**config.mk**
```make
export PLATFORM = ihp-sg13g2
export DESIGN_NAME = uart_rx_fifo
export DESIGN_NICKNAME = d
export VERILOG_FILES = /design/src/rtl/uart_rx_fifo.sv
export SDC_FILE = /design/constraint.sdc
export NUM_CORES = 1
export LEC_CHECK = 0
export ABC_AREA = 1
export BUFFER_PORTS_ARGS = -buffer_cell sg13g2_buf_2
export CAP_MARGIN = 20
export CORE_MARGIN = 25
export CORE_UTILIZATION = 50
export DETAILED_ROUTE_END_ITERATION = 8
export GPL_TIMING_DRIVEN = 0
export MAX_ROUTING_LAYER = Metal4
export PLACE_DENSITY_LB_ADDON = 0.15
export SYNTH_ARGS = -nofsm -noshare
export SYNTH_HDL_FRONTEND = slang
export SYNTH_SLANG_ARGS = --single-unit
```
**constraint.sdc**
```tcl
create_clock -name clk -period 1.9 [get_ports clk]
set_input_delay 0.095 -clock clk [delete_from_list [all_inputs] [get_ports clk]]
set_output_delay 0.095 -clock clk [all_outputs]
set_load 0.005 [all_outputs]
```
**src/rtl/uart_rx_fifo.sv**
```systemverilog
// uart_rx_fifo: 16x-oversampled UART receiver feeding a valid/ready byte FIFO.
// Frames are 8N1 by default and 8E1 when UART_RX_PARITY_EN is defined.
module uart_rx_fifo #(
  parameter int CLK_DIV    = 54,
  parameter int FIFO_DEPTH = 8
) (
  input  logic                        clk,
  input  logic                        rst,
  input  logic                        uart_rx,
  output logic [7:0]                  rx_data,
  output logic                        rx_valid,
  input  logic                        rx_ready,
  output logic [$clog2(FIFO_DEPTH):0] rx_count,
  output logic                        frame_err,
  output logic                        parity_err,
  output logic                        overrun
);

  localparam int ADDR_W = $clog2(FIFO_DEPTH);
  localparam int PTR_W  = ADDR_W + 1;
  localparam int DIV_W  = $clog2(CLK_DIV);

`ifdef UART_RX_PARITY_EN
  typedef enum logic [2:0] {IDLE = 3'd0, START = 3'd1, DATA = 3'd2, PARITY = 3'd3, STOP = 3'd4} state_t;
  localparam state_t AFTER_DATA = PARITY;
`else
  typedef enum logic [2:0] {IDLE = 3'd0, START = 3'd1, DATA = 3'd2, STOP = 3'd4} state_t;
  localparam state_t AFTER_DATA = STOP;
`endif

  state_t            state, state_nx;
  logic              rx_sync_p0, rx_sync_p1, rx_prev_p2;
  logic [1:0]        warm;
  logic              rx_line, fall, tick, mid_start, mid_bit;
  logic [DIV_W-1:0]  div_cnt;
  logic [3:0]        samp_cnt;
  logic [2:0]        bit_cnt;
  logic [7:0]        shift_reg;
  logic              div_clr, samp_clr, shift_en, push_req, ferr_d;
`ifdef UART_RX_PARITY_EN
  logic              par_ld, par_bad, perr_d;
`endif
  logic [7:0]        mem [FIFO_DEPTH];
  logic [PTR_W-1:0]  wr_ptr, rd_ptr;
  logic              full, pop, push;

  // Stage p0/p1: synchroniser. p2: edge history, held low until the synchroniser
  // carries the real pin so a line that is low at reset release is not an edge.
  always_ff @(posedge clk or negedge rst) begin
    if (!rst) begin
      rx_sync_p0 <= 1'b1;
      rx_sync_p1 <= 1'b1;
      rx_prev_p2 <= 1'b0;
      warm       <= 2'b00;
    end else begin
      rx_sync_p0 <= uart_rx;
      rx_sync_p1 <= rx_sync_p0;
      warm       <= {warm[0], 1'b1};
      rx_prev_p2 <= rx_sync_p1 & warm[1];
    end
  end

  assign rx_line   = rx_sync_p1;
  assign fall      = rx_prev_p2 & ~rx_sync_p1;
  assign tick      = (div_cnt == DIV_W'(CLK_DIV - 1));
  // Start is checked on the 8th tick after the edge; every later bit 16 ticks on.
  assign mid_start = tick && (samp_cnt == 4'd7);
  assign mid_bit   = tick && (samp_cnt == 4'd15);

  always_ff @(posedge clk or negedge rst) begin
    if (!rst)
      state <= IDLE;
    else
      state <= state_nx;
  end

  always_comb begin
    state_nx = state;
    case (state)
      IDLE:   if (fall) state_nx = START;
      START:  if (mid_start) state_nx = rx_line ? IDLE : DATA;
      DATA:   if (mid_bit && (bit_cnt == 3'd7)) state_nx = AFTER_DATA;
`ifdef UART_RX_PARITY_EN
      PARITY: if (mid_bit) state_nx = STOP;
`endif
      STOP:   if (mid_bit) state_nx = IDLE;
      default: state_nx = IDLE;
    endcase
  end

  always_comb begin
    div_clr  = 1'b0;
    samp_clr = 1'b0;
    shift_en = 1'b0;
    push_req = 1'b0;
    ferr_d   = 1'b0;
`ifdef UART_RX_PARITY_EN
    par_ld   = 1'b0;
    perr_d   = 1'b0;
`endif
    case (state)
      IDLE: if (fall) begin
        div_clr  = 1'b1;
        samp_clr = 1'b1;
      end
      START:  if (mid_start) samp_clr = 1'b1;
      DATA:   if (mid_bit) shift_en = 1'b1;
`ifdef UART_RX_PARITY_EN
      PARITY: if (mid_bit) par_ld = 1'b1;
      STOP: if (mid_bit) begin
        if (!rx_line)     ferr_d   = 1'b1;
        else if (par_bad) perr_d   = 1'b1;
        else              push_req = 1'b1;
      end
`else
      STOP: if (mid_bit) begin
        if (!rx_line) ferr_d   = 1'b1;
        else          push_req = 1'b1;
      end
`endif
      default: ;
    endcase
  end

  always_ff @(posedge clk or negedge rst) begin
    if (!rst) begin
      div_cnt   <= '0;
      samp_cnt  <= 4'd0;
      bit_cnt   <= 3'd0;
      shift_reg <= 8'h00;
    end else begin
      div_cnt <= (div_clr || tick) ? '0 : div_cnt + DIV_W'(1);
      if (samp_clr)  samp_cnt <= 4'd0;
      else if (tick) samp_cnt <= samp_cnt + 4'd1;
      if (samp_clr)      bit_cnt <= 3'd0;
      else if (shift_en) bit_cnt <= bit_cnt + 3'd1;
      if (shift_en) shift_reg <= {rx_line, shift_reg[7:1]};
    end
  end

`ifdef UART_RX_PARITY_EN
  always_ff @(posedge clk or negedge rst) begin
    if (!rst) begin
      par_bad    <= 1'b0;
      parity_err <= 1'b0;
    end else begin
      if (par_ld) par_bad <= ^{shift_reg, rx_line};
      parity_err <= perr_d;
    end
  end
`else
  assign parity_err = 1'b0;
`endif

  // FIFO: a push while full is only kept when a pop frees the head that same edge.
  assign rx_count = wr_ptr - rd_ptr;
  assign rx_valid = (rx_count != '0);
  assign full     = (rx_count == PTR_W'(FIFO_DEPTH));
  assign pop      = rx_valid && rx_ready;
  assign push     = push_req && (!full || pop);
  assign rx_data  = mem[rd_ptr[ADDR_W-1:0]];

  always_ff @(posedge clk or negedge rst) begin
    if (!rst) begin
      wr_ptr <= '0;
      rd_ptr <= '0;
      for (int i = 0; i < FIFO_DEPTH; i++) mem[i] <= 8'h00;
    end else begin
      if (push) begin
        mem[wr_ptr[ADDR_W-1:0]] <= shift_reg;
        wr_ptr <= wr_ptr + PTR_W'(1);
      end
      if (pop) rd_ptr <= rd_ptr + PTR_W'(1);
    end
  end

  always_ff @(posedge clk or negedge rst) begin
    if (!rst) begin
      frame_err <= 1'b0;
      overrun   <= 1'b0;
    end else begin
      frame_err <= ferr_d;
      overrun   <= push_req && full && !pop;
    end
  end

endmodule

```
# After elaboration in Yosys (flattened, before gate mapping)
# Index checks and enable logic that the tools add are counted.
# totals
reg_bits	103
input_bits	4
output_inout_bits	16
# op_classes
addsub	6
order_cmp	3
eq_ne	12
n_mux	29
n_bitwise	5
reduce_logical	17
# ops
operator	n
$bwmux W64	1
$bmux W8 S3	1
$demux W8 S3	1
$mux W8	3
$mux W3	6
$add A4 B1 Y4 const B	3
$pmux W3 S4	1
$mux W1	11
$eq A4 B4 Y1 const B	2
$ge A4 B4 Y1 const B	2
$logic_and A1 B1 Y1	8
$mux W4	2
$ne A2 B2 Y1 const B	4
$not A3 Y4	2
$add A6 B1 Y6 const B	1
$eq A3 B3 Y1 const B	2
$eq A6 B6 Y1 const B	1
$mux W6	1
$eq A4 B3 Y1 const B	1
$lt A4 B1 Y1 const B	1
$reduce_and A4 Y1	1
$reduce_bool A2 Y1	2
$reduce_bool A4 Y1	1
$sub A4 B4 Y4	1
other kinds (10)	13

# Logic depth before layout (Yosys ltp)
# Gate-level depths: netlist of run 1.
# depth
depth_word	6
ltp_mapped	15

# Worst setup path before layout of run 1
# OpenSTA, ideal clock, no wires.
# synth_path
kind	register to register
startpoint	register div_cnt[4]
endpoint	register mem[15] (netlist name)
setup_time_ns	0.117
t_arrival_ns	1.284
t_required_ns	1.783
setup_slack_ns	0.499
path_stages_with_launch	10
path_buffers	1
period_less_slack_ns	1.401
path_cell_list	dfrbpq_1 > nand2_2 > nor4_2 > nand2_2 > nor3_2 > inv_4 > nor3_2 > buf_8 > nand3_1 > nand2_1
# synth_between
elab_chain_len	5
# synth_rtl
item	line	rtl
start, declared	35	logic [DIV_W-1:0] div_cnt;
start signal, assigned	132	div_cnt <= (div_clr || tick) ? '0 : div_cnt + DIV_W'(1);
$eq A6 B6 Y1	65	assign tick = (div_cnt == DIV_W'(CLK_DIV - 1));
$logic_and A1 B1 Y1	68	assign mid_bit = tick && (samp_cnt == 4'd15);
$mux W1	116	STOP: if (mid_bit) begin
$mux W1	101	case (state)
$logic_and A1 B1 Y1	160	assign push = push_req && (!full || pop);
end signal, assigned by index	170	mem[wr_ptr[ADDR_W-1:0]] <= shift_reg;
end, declared	43	logic [7:0] mem [FIFO_DEPTH];
# Every way passes these cells.
# A chain may end at the register's enable or synchronous reset.

# Final worst setup path of run 1
# layout_path
startpoint	register div_cnt[0]
endpoint	register mem[24] (netlist name)
# Same word-level chain as after synthesis.

==> impl_results.md, run 1 <==
- Outcome: complete, but fails checks
- Failing checks: max-fanout violations
- Vias/cell: ~6.3
- GRT Total Usage: 10.1%
- Num rows: 35
- Net switching power: around 1.3 mW
- Clock Power Share: 21.2%
- First-pass GRT wire length: 28.2 mm
- Layout cell share with drive strength beyond 1: 12.5%
- P_int: 4.25 mW
- DR WL/cell: 26.6 µm
- Post-Syn Instances: 579
- GRT overflow: 0
- Synth unique cells: 33
- Power density over the cells: 533 mW/mm²
- # port buffers: 18
- Global placer's final weighted congestion: 0.537
- Critical path endpoint category: register
- Post-Synthesis Cell Area: 0.00935 mm²
- CTS max path bufs: 2
- H-tree depth: 4
- Tcrit/Tclk final: 92.7%
- ANT nets after route: 0
- Starting Density: approximately 52%
- Area contributors post-synth: dfrbpq_1, nand2_1, nand3_1, mux2_1, nor2_1
- MaxCap Viol Count: 0
- Seq cells post-synth: around 100
- Hold Crit Depth: 3
- Max-fanout violation count: 1
- # Taps: 0
- Leakage: 528 nW
- Initial antenna violation count: 0
- Share of the synthesized area in the top cell type: 54.0%
- Least-Margin Pin Slew: 0.271 ns
- Detailed-route via count: 4284
- Syn. warnings: 1
- Final Hold Fails: 0
- # setup viols final: 0
- Reg2reg start: div_cnt[0]
- Final worst clock skew: 0.0115 ns
- Post-synthesis compound-gate area fraction: 7.62%
- Core area: ~0.018 mm²
- RSZ-0062 raised after global routing: no
- R2R Setup Slk: 0.14 ns
- DRT iter0 DRCs: 280
- Critical path class: register to register
- Syn nets: 583
- Post-synthesis sequential area ratio: between 50% and 60%
- Clock root buffer: buf_4
- Worst-path clk slew: ~0.040 ns
- Commonest cells in the netlist: nand2_1, dfrbpq_1, nand3_1
- Fill cells: 952
- Max-slew violations: 0
- Synth-to-Final Area Change: 11.7%
- F_max: 0.568 GHz
- Hold Path Origin: rx_ready
- DIE HEIGHT: 187 µm
- WHS Endpoint: rd_ptr[0]
- Clock Latency Late Sink: 0.35 ns
- Nets: roughly 680
- Vias in the first global route: 4275
- Final wirelength: 18.2 mm
- Peak supply drop: 0.0291 V
- Power Total: between 5 and 6 mW
- WP data arrival: 1.99 ns
- Syn avg cell area: approximately 16 µm²
- Max reg flops: 64
- Antenna cells: 0
- Combinational power share: 21.2%
- Largest net degree at the start of global routing: 17
- Crit path max fanout: 8
- Placed wire-length estimate: 14.2 mm
- Req. time, crit path: 2.13 ns
- Total CTS buffers: 17
- HP Class: input pin to register
- Clock Sinks: 103
- DP Area: 0.00986 mm²
- CTS tree: done
- Die area: 0.0349 mm²
- Drt first pass iters: 4
- XOR/XNOR Fraction of Synth Area: 1.86%
- Reg power frac: 57.6%
- Post-synthesis mux area share: 3.11%
- Largest family of logic cells by synthesized area: simple AND/OR/NAND/NOR gates
- Sw frac: between 20% and 30%
- Cell taking the most area after synthesis: dfrbpq_1
- FF-to-FF End: mem[24]
- Residual DRC: 0
- Simple-Gate Fraction of Synth Area: 25.4%
- IO Pins: 20
- Most common cell in the synthesized netlist: nand2_1
- Max_slew headroom: 89.2%
- Setup crit start kind: register
- R2R depth: 12
- Fin crit period: 1.76 ns
- Fin area: 0.0104 mm²
- Die Span X: 187 µm
- Ys flop type: dfrbpq_1
stage by stage:
stage	setup WS (ns)	hold slack [ns]	cells	util [%]	TNS, ns
CTS	0.0644	0.0245	677	57.8	0
floorplan	0.499	0.146	579	-	0
detailed placement	-0.136	0.186	645	54.9	-3.74
global route	0.00921	0.0146	682	58.1	0
global placement	0.160	0.185	597	52.9	0
finish	0.139	0.0327	682	58.1	0
layer usage:
layer,routed length [µm],GRT usage (%)
Metal3,7870,11.0
Metal2,9560,18.9
Metal5,0,-
Metal4,739,0
critical path, cell delays in order (launching register included):
cell      delay (ns)
dfrbpq_1        0.22
nand2_2         0.07
nor4_2          0.19
nand2_2         0.14
nor3_2          0.14
buf_2           0.18
inv_4           0.05
nor3_2          0.12
buf_8           0.11
buf_8           0.07
buf_1           0.19
nand3_1         0.12
nand2_1         0.06
worst max path at each step:
stage,startpoint,to,slack (ns),depth (start not counted)
2_1_floorplan,div_cnt[4],mem[15],0.50,9
3_3_place_gp,div_cnt[4],mem[63],0.16,9
3_5_place_dp,div_cnt[4],mem[47],-0.14,11
4_1_cts,wr_ptr[1],mem[6],0.06,17
5_1_grt,div_cnt[0],mem[13],0.009,12
6_report,div_cnt[0],mem[24],0.14,12
cell type report:
cell class | count | area, µm² | share of cell area [%]
Buffer | 41 | 448 | 4.29
Clock inverter | 9 | 49.0 | 0.469
Timing Repair Buffer | 77 | 640 | 6.13
Sequential cell | 103 | 5050 | 48.3
Inverter | 48 | 287 | 2.75
Clock buffer | 17 | 392 | 3.75
Multi-Input combinational cell | 385 | 3560 | 34.1
Tie cell | 2 | 14.5 | 0.139
cell usage in the layout (no fill, tap or decap), drive strengths merged:
cell type    instances
nor2b                4
a22oi                5
a221oi              15
nand3               63
nor3                18
tiehi                1
o21ai               27
dfrbpq             103
a21oi               14
nand2b               6
a21o                 5
dlygate4sd3          1
and3                 2
nand2              149
inv                 57
nand4                7
mux2                16
xnor2               11
buf                134
nor2                41
xor2                 1
tielo                1
nor4                 1
power by group through the flow:
stage,logic [mW],registers [mW],clock network (mW)
4_1_cts,1.17,3.20,1.20
5_1_grt,1.31,3.21,1.28
2_1_floorplan,0.699,3.22,0
6_report,1.18,3.20,1.18
3_3_place_gp,1.07,3.24,0
3_5_place_dp,1.15,3.23,0
kinds of logic after synthesis:
| family | count (synthesis) |
|---|---|
| compound gates | 66 |
| buf+inv | 89 |
| simple gates | 291 |
| xor+xnor | 12 |
| mux | 16 |
| other cells | 2 |
| flops | 103 |
timing repair:
action,4_1_cts,5_1_grt
setup endpoints to repair,52,52
hold endpoints to repair,1,0
setup buffers,5,5
hold buffers,1,0
pin swaps,3,2
gates resized for setup,3,4
Note: power is estimated with default switching activity, not from simulation.
==> run 2: changes to the inputs <==
==> constraint.sdc (replaced) <==
create_clock -name clk -period 1.5 [get_ports clk]
set_input_delay 0.075 -clock clk [delete_from_list [all_inputs] [get_ports clk]]
set_output_delay 0.075 -clock clk [all_outputs]
set_load 0.005 [all_outputs]
==> run 2 against run 1 <==
Compared with the run above:
- the flow finishes with violations (max-fanout violations, negative setup slack)
- power rose by 32%
- utilization rose by 5.1 points
- clock power rose by 27%
- largest power group unchanged
- cell count rose by 4.3%
- sequential power rose by 27%
- non-clock buffer count rose by 29
==> impl_results.md, run 2 (synthesis results as in run 1) <==
- Post-route insts no fill: 711 (was 682)
- CTS tree: done (unchanged)
- R2R Setup Slk: -0.04 ns (was 0.14 ns)
- Most common cell after layout, fill and taps aside: nand2_1 (unchanged)
- Core Util, Final: 63.2% (was 58.1%)
- Hold Slack: 0.0240 ns (was 0.0327 ns)
- Global placer's final weighted congestion: 0.537 (unchanged)
- Crit path max fanout: 8 (unchanged)
- # Taps: 0 (unchanged)
- Net switching power: 1.77 mW (was 1.31 mW)
- CP endpoint: mem[6] (was mem[24])
- Synth-to-Final Area Change: 21.4% (was 11.7%)
- HP Class: input pin to register (unchanged)
- FF-to-FF End: mem[6] (was mem[24])
- GR Util Metal4: 0.156% (was 0%)
- Least-Margin Pin Slew: 0.253 ns (was 0.271 ns)
- Critical path endpoint category: register (unchanged)
- Req. time, crit path: 1.72 ns (was 2.13 ns)
- Setup crit start kind: register (unchanged)
- Starting Density: 52.0% (unchanged)
- Placed wire-length estimate: 14.2 mm (unchanged)
- GRT Metal2 Usage: 20.1% (was 18.9%)
- Num rows: 35 (unchanged)
- Multi-input logic area: 0.00364 mm² (was 0.00356 mm²)
- DR WL/cell: 27.3 µm (was 26.6 µm)
- Die Span X: 187 µm (unchanged)
- Detailed-route via count: 4436 (was 4284)
- Final wirelength: 19.4 mm (was 18.2 mm)
- Clock Power Share: 20.3% (was 21.2%)
- GRT overflow: 0 (unchanged)
- DIE HEIGHT: 187 µm (unchanged)
- MaxCap Viol Count: 0 (unchanged)
- Worst-path clk slew: 0.04 ns (about the same)
- Fill cells: 896 (was 952)
- DP Area: 0.00986 mm² (unchanged)
- Largest net degree at the start of global routing: 17 (unchanged)
- Fin area: 0.0114 mm² (was 0.0104 mm²)
- # setup viols final: 29 (was 0)
- WP data arrival: 1.76 ns (was 1.99 ns)
- Dpl cells: 645 (unchanged)
- Layout cell share with drive strength beyond 1: 20.1% (was 12.5%)
- Total CTS buffers: 17 (unchanged)
- Power density over the cells: 648 mW/mm² (was 533 mW/mm²)
- GR peak layer: Metal2 (unchanged)
- Die area: 0.0349 mm² (unchanged)
- Max_slew headroom: 89.9% (was 89.2%)
- P_int: 5.59 mW (was 4.25 mW)
- Vias/cell: 6.24 (was 6.28)
- Setup WS pre-CTS: -0.536 ns (was -0.136 ns)
- Clock Latency Late Sink: 0.34 ns (was 0.35 ns)
- Setup TNS: -0.465 ns (was 0 ns)
- GRT Total Usage: 10.5% (was 10.1%)
- Max reg flops: 64 (unchanged)
- DRT iter0 DRCs: 325 (was 280)
- Drt first pass iters: 4 (unchanged)
- Leakage: 496 nW (was 528 nW)
- CTS max path bufs: 2 (unchanged)
- Reg2reg start: wr_ptr[1] (was div_cnt[0])
- Residual DRC: 0 (unchanged)
- Failing checks: max-fanout violations, negative setup slack (was max-fanout violations)
- Final worst slack: -0.0408 ns (was 0.139 ns)
- Critical path class: register to register (unchanged)
- Most frequent cells in the layout: nand2_1, dfrbpq_1, buf_1 (unchanged)
- FF/Latch Area: 0.00506 mm² (was 0.00505 mm²)
- Max-slew violations: 0 (unchanged)
- Fin crit period: 1.54 ns (was 1.76 ns)
- Power Total: 7.36 mW (was 5.56 mW)
- Antenna cells: 0 (unchanged)
- R2R depth: 15 (was 12)
- Final worst clock skew: 0.0114 ns (was 0.0115 ns)
- IO Pins: 20 (unchanged)
- Reg power frac: 55.3% (was 57.6%)
- Critical Path Start: wr_ptr[1] (was div_cnt[0])
- Max-fanout violation count: 1 (unchanged)
- # port buffers: 18 (unchanged)
- Vias in the first global route: 4362 (was 4275)
- Peak supply drop: 0.0136 V (was 0.0291 V)
- RSZ-0062 raised after global routing: yes (was no)
- Clock root buffer: buf_4 (unchanged)
- H-tree depth: 4 (unchanged)
- Outcome: complete, but fails checks (unchanged)
- First-pass GRT wire length: 29.3 mm (was 28.2 mm)
- Nets: 708 (was 679)
- ANT nets after route: 0 (unchanged)
- Final Hold Fails: 0 (unchanged)
- Core area: 0.0180 mm² (unchanged)
- Tcrit/Tclk final: 103% (was 92.7%)
- Combinational power share: 24.3% (was 21.2%)
- Sw frac: 24.1% (was 23.5%)
- Clock Sinks: 103 (unchanged)
- F_max: 0.649 GHz (was 0.568 GHz)
- Metal3 GRT Util: 11.1% (was 11.0%)
- Initial antenna violation count: 0 (unchanged)
run 2: cell count changes in the layout (fill, tap and decap cells not counted), moves of 8 or more:
| cell | delta |
|---|---|
| nor2_1 | -10 |
| buf_4 | +8 |
| nor2_2 | +10 |
| buf_16 | +11 |
run 2: repair_timing:
action / CTS / global route
hold buffers: 1 / 0
setup buffers: 20 / 28
gates resized for setup: 58 / 49
endpoints found under the setup margin: 76 / 86
hold endpoints to repair: 1 / 0
pin swaps: 13 / 26
run 2: how the worst min path moves through the flow:
stage               cells past startpoint    endpoint  slack (ns)  startpoint
floorplan                               1  rx_sync_p0        0.13     uart_rx
global placement                        0     rx_line        0.18  rx_sync_p0
detailed placement                      0     warm[1]        0.19     warm[0]
CTS                                     3   rd_ptr[0]       0.003    rx_ready
global route                            3   rd_ptr[3]        0.01    rx_ready
finish                                  3   rd_ptr[0]        0.02    rx_ready
run 2: area by class of cell:
type                       instances  share of cell area (%)
clock inverter                     9                   0.431
multi-input combinational        385                    32.1
tie                                2                   0.128
timing repair buffer             112                    11.6
buffer                            35                    5.13
inverter                          48                    2.65
sequential                       103                    44.6
clock buffer                      17                    3.45
run 2: power groups by stage:
| stage | clock network [mW] | logic (mW) | registers [mW] |
|---|---|---|---|
| after global placement | 0 | 1.35 | 4.10 |
| final | 1.50 | 1.79 | 4.07 |
| after floorplan | 0 | 0.885 | 4.08 |
| after detailed placement | 0 | 1.46 | 4.10 |
| after CTS | 1.52 | 1.60 | 4.08 |
| after global routing | 1.62 | 1.97 | 4.09 |
run 2: layer usage:
layer	up-vias	wire, µm
Metal4	0	1220
Metal2	2030	10200
Metal1	2241	-
Metal5	-	0
Metal3	165	7970
run 2: worst max-delay path, stage by stage, from the launching register on:
cell      delay (ns)
dfrbpq_2        0.19
buf_8           0.08
inv_2           0.06
nand2_2         0.07
a21oi_2         0.12
buf_1           0.11
xnor2_1         0.11
nor3_2          0.11
nand2_2         0.09
buf_8           0.10
nand2_2         0.05
nor2b_2         0.04
buf_8           0.08
buf_16          0.07
buf_16          0.07
o21ai_1         0.07
==> run 3: changes to the inputs <==
--- a/config.mk
+++ b/config.mk
@@ -9,7 +9,7 @@
 export BUFFER_PORTS_ARGS = -buffer_cell sg13g2_buf_2
 export CAP_MARGIN = 20
 export CORE_MARGIN = 25
-export CORE_UTILIZATION = 50
+export CORE_UTILIZATION = 25
 export DETAILED_ROUTE_END_ITERATION = 8
 export GPL_TIMING_DRIVEN = 0
 export MAX_ROUTING_LAYER = Metal4
==> run 3 against run 2 <==
Compared with the run above:
- the flow finishes with violations (max-fanout violations)
- clock-buffer cell count stayed put
- power rose by 16%
- wire length rose by 14%
- critical path depth shrank 3
- combinational power up 11%
- setup slack improved by 0.074 ns
- utilization shrank 30 points
- global-route usage is 3.5 points lower
- clock skew is 0.0018 ns higher
- maximum frequency up 5.0%
- final area increased by 6.1%
==> impl_results.md, run 3 (synthesis results as in run 1) <==
- Tcrit/Tclk final: 97.8% (was 103%)
- Final Hold Fails: 0 (unchanged)
- DR WL/cell: 30.7 µm (was 27.3 µm)
- DRT iter0 DRCs: 175 (was 325)
- Clock root buffer: buf_8 (was buf_4)
- R2R depth: 12 (was 15)
- Global placer's final weighted congestion: 0.587 (was 0.537)
- F_max: 0.682 GHz (was 0.649 GHz)
- Critical Path Start: div_cnt[5] (was wr_ptr[1])
- Clock Latency Late Sink: 0.31 ns (was 0.34 ns)
- GRT Total Usage: 6.98% (was 10.5%)
- Peak supply drop: 0.0164 V (was 0.0136 V)
- CTS max path bufs: 2 (unchanged)
- Nets: 721 (was 708)
- Max-fanout violation count: 1 (unchanged)
- Power density over the cells: 707 mW/mm² (was 648 mW/mm²)
- Most frequent cells in the layout: nand2_1, dfrbpq_1, buf_1 (unchanged)
- Most common cell after layout, fill and taps aside: nand2_1 (unchanged)
- Final wirelength: 22.2 mm (was 19.4 mm)
- Slowest CP cell: nor4_2 (was dfrbpq_2)
- DP Area: 0.00985 mm² (was 0.00986 mm²)
- Outcome: complete, but fails checks (unchanged)
- Vias/cell: 5.98 (was 6.24)
- Max reg flops: 64 (unchanged)
- Die area: 0.0592 mm² (was 0.0349 mm²)
- Layout cell share with drive strength beyond 1: 21.7% (was 20.1%)
- Total CTS buffers: 17 (unchanged)
- Failing checks: max-fanout violations (was max-fanout violations, negative setup slack)
- Residual DRC: 0 (unchanged)
- Starting Density: 25.7% (was 52.0%)
- Req. time, crit path: 1.67 ns (was 1.72 ns)
- Fin crit period: 1.47 ns (was 1.54 ns)
- Placed wire-length estimate: 16.4 mm (was 14.2 mm)
- Num rows: 50 (was 35)
- Critical path endpoint category: register (unchanged)
- Reg2reg start: div_cnt[5] (was wr_ptr[1])
- Initial antenna violation count: 0 (unchanged)
- Fin area: 0.0120 mm² (was 0.0114 mm²)
- GRT overflow: 0 (unchanged)
- Critical path class: register to register (unchanged)
- RSZ-0062 raised after global routing: yes (unchanged)
- IO Pins: 20 (unchanged)
- Leakage: 1600 nW (was 496 nW)
- Uppermost layer routed: Metal4 (unchanged)
- First-pass GRT wire length: 32.8 mm (was 29.3 mm)
- H-tree depth: 4 (unchanged)
- CTS tree: done (unchanged)
- Routed Metal4 length: 305 µm (was 1.22 mm)
- # Taps: 0 (unchanged)
- Clock Sinks: 103 (unchanged)
- Crit-path max cell delay: 0.20 ns (was 0.19 ns)
- Antenna cells: 0 (unchanged)
- MaxCap Viol Count: 0 (unchanged)
- Least-Margin Pin Slew: 0.261 ns (was 0.253 ns)
- Synth-to-Final Area Change: 28.8% (was 21.4%)
- Setup TNS: 0 ns (was -0.465 ns)
- Fill cells: 2391 (was 896)
- WP data arrival: 1.64 ns (was 1.76 ns)
- Final worst clock skew: 0.0132 ns (was 0.0114 ns)
- DRT Metal2 WL: 12.1 mm (was 10.2 mm)
- # port buffers: 18 (unchanged)
- Multi-input logic area: 0.00366 mm² (was 0.00364 mm²)
- Crit path max fanout: 8 (unchanged)
- Die Span X: 243 µm (was 187 µm)
- Setup crit start kind: register (unchanged)
- Worst-path cell chain: nand2_2 -> nor4_2 -> nand2_2 -> nor3_2 -> buf_8 -> inv_8 -> nor3_2 -> buf_8 -> buf_16 -> buf_16 -> nand3_1 -> nand2_1 (was buf_8 -> inv_2 -> nand2_2 -> a21oi_2 -> buf_1 -> xnor2_1 -> nor3_2 -> nand2_2 -> buf_8 -> nand2_2 -> nor2b_2 -> buf_8 -> buf_16 -> buf_16 -> o21ai_1)
- Max_slew headroom: 89.6% (was 89.9%)
- Worst-path clk slew: 0.03 ns (was 0.04 ns)
- Metal3 wire len: 9.87 mm (was 7.97 mm)
- ANT nets after route: 0 (unchanged)
- FF-to-FF End: mem[63] (was mem[6])
- Vias in the first global route: 4504 (was 4362)
- # setup viols final: 0 (was 29)
- Max-slew violations: 0 (unchanged)
- Detailed-route via count: 4329 (was 4436)
- DIE HEIGHT: 243 µm (was 187 µm)
- R2R Setup Slk: 0.03 ns (was -0.04 ns)
- Drt first pass iters: 4 (unchanged)
- HP Class: input pin to asynchronous set/reset pin (was input pin to register)
- Largest net degree at the start of global routing: 17 (unchanged)
- FF/Latch Area: 0.00506 mm² (unchanged)
- Core area: 0.0364 mm² (was 0.0180 mm²)
run 3: where the power goes:
group,internal [mW],switching (mW)
clock network,1.62,0.853
logic,0.909,1.07
registers,3.98,0.0887
run 3: through the flow:
stage	hold slack (ns)	util, %	worst slack (ns)	power [mW]	instances
CTS	0.0643	31.2	-0.0130	8.32	700
finish	0.161	33.1	0.0327	8.52	724
global route	0.159	33.1	-0.0921	8.86	724
global placement	0.184	26.1	-0.363	5.53	597
detailed placement	0.184	27.1	-0.665	5.62	644
floorplan	0.126	-	0.0990	4.96	579
run 3: worst max-delay path by stage:
stage,to,slack (ns),cells after the start
final,mem[63],0.03,12
after global routing,mem[57],-0.09,12
after CTS,mem[57],-0.01,13
after detailed placement,mem[14],-0.66,11
after global placement,mem[57],-0.36,9
after floorplan,mem[15],0.1,9
run 3: routing by layer:
metal	track usage, %	up-vias
Metal5	-	-
Metal2	12.5	2014
Metal4	0	0
Metal3	8.17	46
Metal1	-	2269
run 3: critical path, delay by kind of cell, from the launching register on:
kind / cells / cell delay [ns]
simple gates: 7 / 0.72
buf+inv: 5 / 0.43
flops: 1 / 0.19
run 3: what timing repair did:
item,CTS,global route
endpoints found under the hold margin,1,1
setup endpoints to repair,78,90
gates cloned,0,0
pin swaps,13,31
hold buffers,1,1
gates resized for setup,71,68
setup buffers,29,29
run 3: layout make-up:
type	count	share of cell area [%]
timing repair buffer	121	12.2
multi-input combinational	385	30.4
clock buffer	17	6.22
sequential	103	42.0
tie	2	0.121
inverter	48	2.62
buffer	39	5.98
clock inverter	9	0.407
